--- src/rtl/vit_out_byte_packer.sv ---
// Output byte packer for the Viterbi core.
// Collects the serial decoded-bit stream LSB-first into OUT_W-bit words and
// queues them in a small FIFO for the host side. The core upstream cannot be
// stalled, so a word arriving at a full FIFO is dropped and ovf_o latches.

module vit_out_byte_packer #(
    parameter int OUT_W = 8,
    parameter int DEPTH = 4
) (
    input  logic                     clk,
    input  logic                     rst_n,
    input  logic                     data_serial_i,
    input  logic                     valid_serial_i,
    input  logic                     flush_i,
    output logic [OUT_W-1:0]         data_o,
    output logic [$clog2(OUT_W):0]   len_o,
    output logic                     valid_o,
    input  logic                     ready_i,
    output logic [$clog2(DEPTH):0]   level_o,
    output logic                     ovf_o
);

    localparam int CW = $clog2(OUT_W);
    localparam int LW = CW + 1;
    localparam int PW = $clog2(DEPTH);
    localparam int VW = PW + 1;

    // ------------------------------------------------------------------
    // Packer state
    // ------------------------------------------------------------------
    logic [CW-1:0]    cnt;
    logic [OUT_W-1:0] shreg;

    logic [OUT_W-1:0] bit_vec;
    logic [OUT_W-1:0] word_now;
    logic             last_bit;
    logic             push;
    logic [LW-1:0]    push_len;

    // ------------------------------------------------------------------
    // FIFO state
    // ------------------------------------------------------------------
    logic [OUT_W-1:0] mem_data [DEPTH];
    logic [LW-1:0]    mem_len  [DEPTH];
    logic [PW-1:0]    wr_ptr;
    logic [PW-1:0]    rd_ptr;
    logic [VW-1:0]    level;
    logic             ovf;

    logic             full;
    logic             pop;
    logic             wr_en;

    // Word assembly: the incoming bit is merged at position cnt so that a
    // completing bit or a coincident flush sees the whole word this cycle.
    always_comb begin
        bit_vec  = OUT_W'(data_serial_i) << cnt;
        word_now = valid_serial_i ? (shreg | bit_vec) : shreg;
        last_bit = valid_serial_i && (cnt == CW'(OUT_W - 1));
        // A flush only pushes if at least one bit is held after this cycle;
        // if the coincident bit completes the word, last_bit already covers it.
        push     = last_bit || (flush_i && ((cnt != '0) || valid_serial_i));
        if (last_bit) begin
            push_len = LW'(OUT_W);
        end else begin
            push_len = LW'(cnt) + LW'(valid_serial_i);
        end
    end

    // Bit counter and shift register; cleared whenever a word is pushed.
    always_ff @(posedge clk) begin
        if (!rst_n) begin
            cnt   <= '0;
            shreg <= '0;
        end else if (push) begin
            cnt   <= '0;
            shreg <= '0;
        end else if (valid_serial_i) begin
            cnt   <= cnt + CW'(1);
            shreg <= word_now;
        end
    end

    // FIFO control: a pop frees the head slot on the same edge, so a push at
    // full is accepted when paired with a pop (write lands on the old head).
    always_comb begin
        full  = (level == VW'(DEPTH));
        pop   = valid_o && ready_i;
        wr_en = push && (!full || pop);
    end

    // Storage array; contents need no reset because level gates visibility.
    always_ff @(posedge clk) begin
        if (rst_n && wr_en) begin
            mem_data[wr_ptr] <= word_now;
            mem_len[wr_ptr]  <= push_len;
        end
    end

    // Pointers, occupancy counter and sticky overflow flag.
    always_ff @(posedge clk) begin
        if (!rst_n) begin
            wr_ptr <= '0;
            rd_ptr <= '0;
            level  <= '0;
            ovf    <= 1'b0;
        end else begin
            if (wr_en) begin
                wr_ptr <= wr_ptr + PW'(1);
            end
            if (pop) begin
                rd_ptr <= rd_ptr + PW'(1);
            end
            case ({wr_en, pop})
                2'b10:   level <= level + VW'(1);
                2'b01:   level <= level - VW'(1);
                default: level <= level;
            endcase
            if (push && full && !pop) begin
                ovf <= 1'b1;
            end
        end
    end

    // Outputs are derived from registered FIFO state only; zero when empty.
    always_comb begin
        valid_o = (level != '0);
        data_o  = valid_o ? mem_data[rd_ptr] : '0;
        len_o   = valid_o ? mem_len[rd_ptr]  : '0;
        level_o = level;
        ovf_o   = ovf;
    end

endmodule

--- config.mk ---
export PLATFORM = asap7
export DESIGN_NAME = vit_out_byte_packer
export DESIGN_NICKNAME = d
export VERILOG_FILES = /design/src/rtl/vit_out_byte_packer.sv
export SDC_FILE = /design/constraint.sdc
export NUM_CORES = 1
export LEC_CHECK = 0
export ABC_AREA = 1
export BUFFER_PORTS_ARGS = -buffer_cell BUFx2_ASAP7_75t_R
export CAP_MARGIN = 20
export CORE_UTILIZATION = 55
export CORNER = WC
export DETAILED_ROUTE_END_ITERATION = 10
export MAX_ROUTING_LAYER = M5
export PLACE_DENSITY = 0.82
export SLEW_MARGIN = 20
export SYNTH_ARGS = -nofsm -noshare
export SYNTH_HDL_FRONTEND = slang
export SYNTH_SLANG_ARGS = --single-unit
--- constraint.sdc ---
# times in ps, capacitances in fF
create_clock -name clk -period 640 [get_ports clk]
set_input_delay 128 -clock clk [delete_from_list [all_inputs] [get_ports clk]]
set_output_delay 128 -clock clk [all_outputs]
set_load 1 [all_outputs]
==> key figures, run 1 <==
Outcome
  – Status: finished clean

Power and ir drop
  – Overall Power: 0.328 mW
  – Leak: roughly 630 nW
  – Power per cell area: between 6000 and 7000 nW/µm²
  – Worst vdd ir: around 0.0017 V

GRT
  – Total grt overflow: 0
  – Vias in the first global route: ~2800
  – First-pass GRT wire length: around 1200 µm
  – GRT M3 Usage: 0.143
  – GR peak layer: M2
  – Largest net degree at the start of global routing: 25
  – GR Util M2: 0.176
  – Global Route Usage Sum: 0.0976
  – M4 Track Usage GR: 0.0182

STA
  – Max frequency: 1680 MHz
  – Final Hold Vio Count: 0
  – Setup Skew: between 9 and 10 ps
  – Setup_tns: 0 ps
  – Fin crit share: 0.931
  – Slew at the pin closest to its max-slew limit: 192 ps
  – Relative slew slack: 0.399
  – RSZ-0062 raised after global routing: no
  – Final Setup Violations: 0
  – Fin worst setup slack: between 40 and 50 ps
  – Fin crit period: 596 ps
  – Max-slew violations: 0

CTS
  – Clock sinks: 69
  – Root Buffer: BUFx2
  – Max clock buf depth: 2
  – CTS clk-pin slew, worst paths: roughly 54 ps
  – Num CTS Buffers: 9
  – CTS tree: done
  – H-tree Lvls: 3
  – Clock latency on the worst-skew pair: just under 100 ps
  – Post-CTS setup buffers: 0

Logic synthesis
  – Netlist cell types: 24
  – Yosys reg bits: 69
  – Syn Nets: ~400
  – Cells after Synth: 392
  – Yosys top cell area share: 0.416
  – Synth warnings: 1
  – Syn_area_per_cell: 0.124 µm²
  – Synth area leader: DFFHQNx1
  – Post-Syn Area: slightly below 50 µm²
  – Seq/Total Area, Yosys: 0.416
  – Synth area leaders: DFFHQNx1 (42%), AO21x1 (14%), NOR2x1 (7.6%)

Place
  – Dpl hpwl: between 500 and 600 µm
  – Dpl cells: roughly 470
  – Port buffer count: 22
  – Gpl congestion: ~0.55
  – Placed inst area: 50.0 µm²
  – Post-Place Setup Slack: about 94 ps

Critical path
  – Critical Path Source Type: flop
  – Setup Crit Path Kind: reg -> out
  – Reg2reg start: cnt[1]
  – CP Data Arrival Time: 468 ps
  – Reg2Reg Depth: 8
  – Critical path required time: between 500 and 600 ps
  – CP max FO: 13
  – Crit. End Element: primary output
  – Worst r2r dst: mem_len[0][2]
  – Reg2Reg Setup Slack: between 100 and 150 ps

Die
  – Die span in x: 11.4 µm
  – Rows: 34
  – Initial cell density of the core: 0.565
  – Total core area: ~86 µm²
  – # IOs: 23
  – DIE AREA: around 130 µm²
  – Die H: approximately 11 µm

Run
  – Max-Cap Viols: 0

Routing
  – Wl on M2: 313 µm
  – Drt pass-1 iters: 4
  – # DRC: 0
  – M4 wire len: 56 µm
  – Routed length on M3: 335 µm
  – Routed WL: slightly above 700 µm
  – Via count: between 3000 and 4000
  – WL/cell: 1.50 µm
  – DR iter-0 viols: 73
  – Drt via density: approximately 6.2
  – Antenna Nets Post-Route: 0

Cells and area
  – Register area: between 20 and 25 µm²
  – Area Overhead vs Synth: 7.29%
  – Ant diodes: 0
  – Layout fillers: between 400 and 500
  – Fin area: slightly above 50 µm²
  – Fraction of layout cells with a size suffix above 1: 0.181
  – Area of the multi-input gates: around 23 µm²
  – Cell Count, Final, Fillers Out: 483
  – NumNets Final: 416

Worst hold path
  – WHS Endpoint: level_o[0]
  – Hold Startpoint: rst_n
  – Hold Path Class: in -> reg
  – Min-Delay Path Depth: 3
[synth_stat cells]
cell type / number
XNOR2x2: 1
BUFx4f: 1
AO21x1: 75
BUFx3: 1
BUFx2: 9
XOR2x2: 2
OR3x1: 3
OA21x2: 12
NAND3x1: 2
AND2x2: 6
NAND2x2: 3
NOR2x2: 3
INVx1: 63
OR2x2: 1
NAND2x1: 38
OR2x4: 1
BUFx12f: 2
AND3x1: 5
OAI21x1: 29
DFFHQNx1: 69
BUFx6f: 6
AOI21x1: 16
INVx3: 2
NOR2x1: 42
[cells in the final DEF (no fill, tap or decap), types with 2 or more instances in the layout]
cell	instances
BUFx2	35
XOR2x2	2
AO21x1	75
AND3x1	5
INVx2	2
NAND3x1	2
INVx3	2
NOR2x1	42
NOR2x2	3
INVx5	2
NAND2x2	3
OA21x2	12
NAND2x1	38
AND2x2	6
INVx1	61
BUFx10	5
OR3x1	3
DFFHQNx1	69
OAI21x1	29
AOI21x1	16
[report_power, final]
group / internal (mW) / total [mW] / switching [mW]
logic: 0.0506 / 0.106 / 0.0548
registers: 0.134 / 0.148 / 0.0144
clock network: 0.0383 / 0.0745 / 0.0362
total: 0.223 / 0.328 / 0.105
[routing by layer]
metal / up-vias / share of wire
M1: 1273 / -
M4: 21 / 0.077
M3: 129 / 0.46
M6: 0 / 0
M7: - / 0
M2: 1584 / 0.43
M5: 0 / 0.028
[worst max-delay path: stages, from the launching register on]
cell and delay (ps):
DFFHQNx1 155, INVx2 74, AO21x1 49, AO21x1 37
AOI21x1 18, BUFx2 36
[final cells by class]
type | count | area share
Multi-Input combinational cell | 239 | 0.445
Sequential cell | 69 | 0.387
Inverter | 65 | 0.0564
Tap cell | 68 | 0.0382
Timing Repair Buffer | 26 | 0.0365
Clock buffer | 14 | 0.0323
Clock inverter | 2 | 0.00393
[what timing repair did]
item	CTS	global route
resized for setup	0	1
hold buffers	0	0
endpoints found under the setup margin	0	12
[cells by family after synthesis]
logic type	count (synthesis)	synth area share
AO/OA/AOI/OAI	132	0.269
XOR/XNOR	3	0.00994
buffers and inverters	84	0.107
flip-flops	69	0.416
AND/OR/NAND/NOR	104	0.199
[sequential cells by signal, indices dropped and copies added (netlist names), named ones only]
signal / count
mem_len: 16
wr_ptr: 2
ovf_o: 1
cnt: 3
mem_data: 32
rd_ptr: 2
shreg: 8
level_o: 3
[worst max path at each step]
stage,start,to,cells past startpoint
detailed placement,valid_serial_i,mem_data[3][3],10
global route,level_o[1],len_o[2],7
finish,flop,data_o[6],5
floorplan,level_o[1],data_o[0],6
CTS,flop,len_o[2],5
global placement,valid_serial_i,mem_len[0][3],10
[stage by stage]
stage | hold slack [ps] | utilization
finish | 76.4 | 0.606
global route | 70.4 | 0.606
CTS | 73.4 | 0.605
detailed placement | 101 | 0.583
global placement | 101 | 0.583
floorplan | 97.5 | -
Power figures use the tool's default switching activity.
==> run 2, diff against run 1 <==
==> constraint.sdc (replaced) <==
# times in ps, capacitances in fF
create_clock -name clk -period 640 [get_ports clk]
set_input_delay 160 -clock clk [delete_from_list [all_inputs] [get_ports clk]]
set_output_delay 160 -clock clk [all_outputs]
set_load 1 [all_outputs]
==> key figures, run 2 (synthesis gave the netlist of run 1 again) <==
Critical path
  – Max stage delay on crit path: 102 ps (-53 ps)
  – Crit path max-delay cell type: DFFHQNx1
  – Crit. End Element: primary output
  – Top delay family on crit path: buffers and inverters
  – Buf/Inv on CP: 4 (+2)
  – CP Data Arrival Time: 446 ps (-21 ps)
  – Cell repeated most along the worst path: INVx1
  – Setup Crit Path Kind: reg -> out
  – Critical Path Source Type: flop
  – CP max FO: 12 (-1)
  – Reg2Reg Setup Slack: 165 ps (+33 ps)
  – Crit path cell chain: NAND2x1 -> INVx1 -> NAND2x2 -> INVx1 -> BUFx3 -> AOI21x1 -> BUFx2
  – Critical path required time: 480 ps (-32 ps)

Routing
  – WL/cell: 1.56 µm (+3.8%)
  – Drt via density: 6.29 (+0.98%)
  – # DRC: 0 (unchanged)
  – M4 wire len: 53 µm (-5.4%)
  – Routed WL: 757 µm (+4.3%)
  – DR iter-0 viols: 55 (-25%)
  – Antenna Nets Post-Route: 0 (unchanged)
  – Routed length on M3: 354 µm (+5.7%)
  – Drt pass-1 iters: 3 (-1)
  – Wl on M2: 329 µm (+5.1%)
  – Via count: 3049 (+1.4%)

CTS
  – Num CTS Buffers: 9 (unchanged)
  – CTS clk-pin slew, worst paths: 51 ps (-3 ps)
  – Root Buffer: BUFx2
  – H-tree Lvls: 3 (unchanged)
  – Clock latency on the worst-skew pair: 94 ps (-3 ps)
  – Max clock buf depth: 2 (unchanged)
  – # hold bufs at CTS: 0 (unchanged)
  – CTS tree: done
  – Clock sinks: 69 (unchanged)

Power and ir drop
  – Comb pwr share: 0.345 (+0.023)
  – Internal power: 0.213 mW (-4.5%)
  – Reg power frac: 0.467 (+0.016)
  – Leak: 620 nW (-1.0%)
  – Worst vdd ir: 0.00159 V (-9.0%)
  – Power share of the clock group: 0.188 (-0.039)
  – Power per cell area: 6110 nW/µm² (-3.4%)
  – Net Switching: 0.103 mW (-2.4%)
  – Sw Ratio: 0.325 (+0.00480)

GRT
  – First-pass GRT wire length: 1260 µm (+3.0%)
  – Largest net degree at the start of global routing: 25 (unchanged)
  – Global Route Usage Sum: 0.101 (+0.00327)
  – Vias in the first global route: 2919 (+4.8%)
  – Total grt overflow: 0 (unchanged)

Die
  – DIE AREA: 130 µm² (unchanged)
  – Total core area: 85.8 µm² (unchanged)
  – Die H: 11.4 µm (unchanged)
  – Initial cell density of the core: 0.565 (unchanged)
  – Rows: 34 (unchanged)
  – # IOs: 23 (unchanged)
  – Die span in x: 11.4 µm (unchanged)

Cells and area
  – Cell Count, Final, Fillers Out: 485 (+0.41%)
  – Largest Register: mem_data
  – Fin area: 51.7 µm² (-0.45%)
  – Fraction of layout cells with a size suffix above 1: 0.182 (+0.00153)
  – Top flop regs: mem_data x32, mem_len x16, shreg x8
  – NumNets Final: 419 (+0.72%)
  – Area Overhead vs Synth: 6.81%
  – Most common cell after layout, fill and taps aside: AO21x1
  – Max FFs per register: 32 (unchanged)
  – Most frequent cells in the layout: AO21x1 (75), DFFHQNx1 (69), INVx1 (62)
  – Ant diodes: 0 (unchanged)

Place
  – Gpl congestion: 0.535 (-2.1%)
  – Dpl hpwl: 537 µm (+5.5%)
  – Placed inst area: 50.1 µm² (+0.20%)
  – Dpl cells: 468 (+0.21%)
  – Port buffer count: 22 (unchanged)

Outcome
  – Status: finished clean

STA
  – Slew at the pin closest to its max-slew limit: 192 ps (-0.104 ps)
  – Fin crit period: 606 ps (+10.8 ps)
  – Max-slew violations: 0 (unchanged)
  – Max frequency: 1650 MHz (-1.8%)
  – RSZ-0062 raised after global routing: no
  – Setup Skew: 9.09 ps (-0.871 ps)
  – Final Setup Violations: 0 (unchanged)
  – Fin crit share: 0.948 (+0.0168)
  – Setup_tns: 0 ps (unchanged)
  – Final Hold Vio Count: 0 (unchanged)
  – Relative slew slack: 0.400 (about the same)

Worst hold path
  – Hold Path Class: reg -> reg

Run
  – Max-Cap Viols: 0 (unchanged)
==> run 2: power groups by stage <==
stage / registers [mW] / clock network [mW] / logic [mW]
detailed placement: 0.152 / 0 / 0.108
global route: 0.149 / 0.0625 / 0.116
CTS: 0.147 / 0.0594 / 0.108
finish: 0.147 / 0.0594 / 0.109
global placement: 0.152 / 0 / 0.106
floorplan: 0.151 / 0 / 0.0911
==> run 2: timing repair <==
item	4_1_cts	5_1_grt
endpoints found under the setup margin	0	12
gates resized for setup	0	1
setup buffers	0	2
==> run 2: through the flow <==
stage,power (mW),utilization,setup WS [ps],hold WS (ps)
2_1_floorplan,0.242,-,171,97.5
3_3_place_gp,0.258,0.585,95.3,101
3_5_place_dp,0.260,0.585,88.5,101
4_1_cts,0.315,0.601,6.08,94.6
5_1_grt,0.327,0.603,5.94,98.5
6_report,0.316,0.603,33.6,94.6
==> run 2: final cells by class <==
cell class	count	area, µm²
multi-input cells	239	23.1
flip-flops and latches	69	20.1
clock buffers	15	1.40
well taps	68	1.98
inverters	65	2.92
fillers	452	34.0
repair buffers	29	2.16
==> run 2: worst register-to-register path, delay by kind of cell (launching register included) <==
family | cells | stage delay, ps
compound gates | 2 | 72
buf+inv | 2 | 104
flops | 1 | 120
simple gates | 4 | 153
==> run 2: worst paths after layout <==
path	startpoint	endpoint	cells after the start
setup / recovery	level_o[0]	len_o[2]	7
setup reg to reg	cnt[1]	mem_data[3][3]	8
hold reg to reg	rd_ptr[1]	flop	2
hold / removal	rd_ptr[1]	flop	2
==> run 2: layer usage <==
layer,track usage,vias up,part of all wire
M5,0.0305,0,0.025
M6,-,0,0
M7,-,-,0
M1,-,1278,-
M2,0.180,1622,0.43
M4,0.0179,21,0.070
M3,0.150,128,0.47
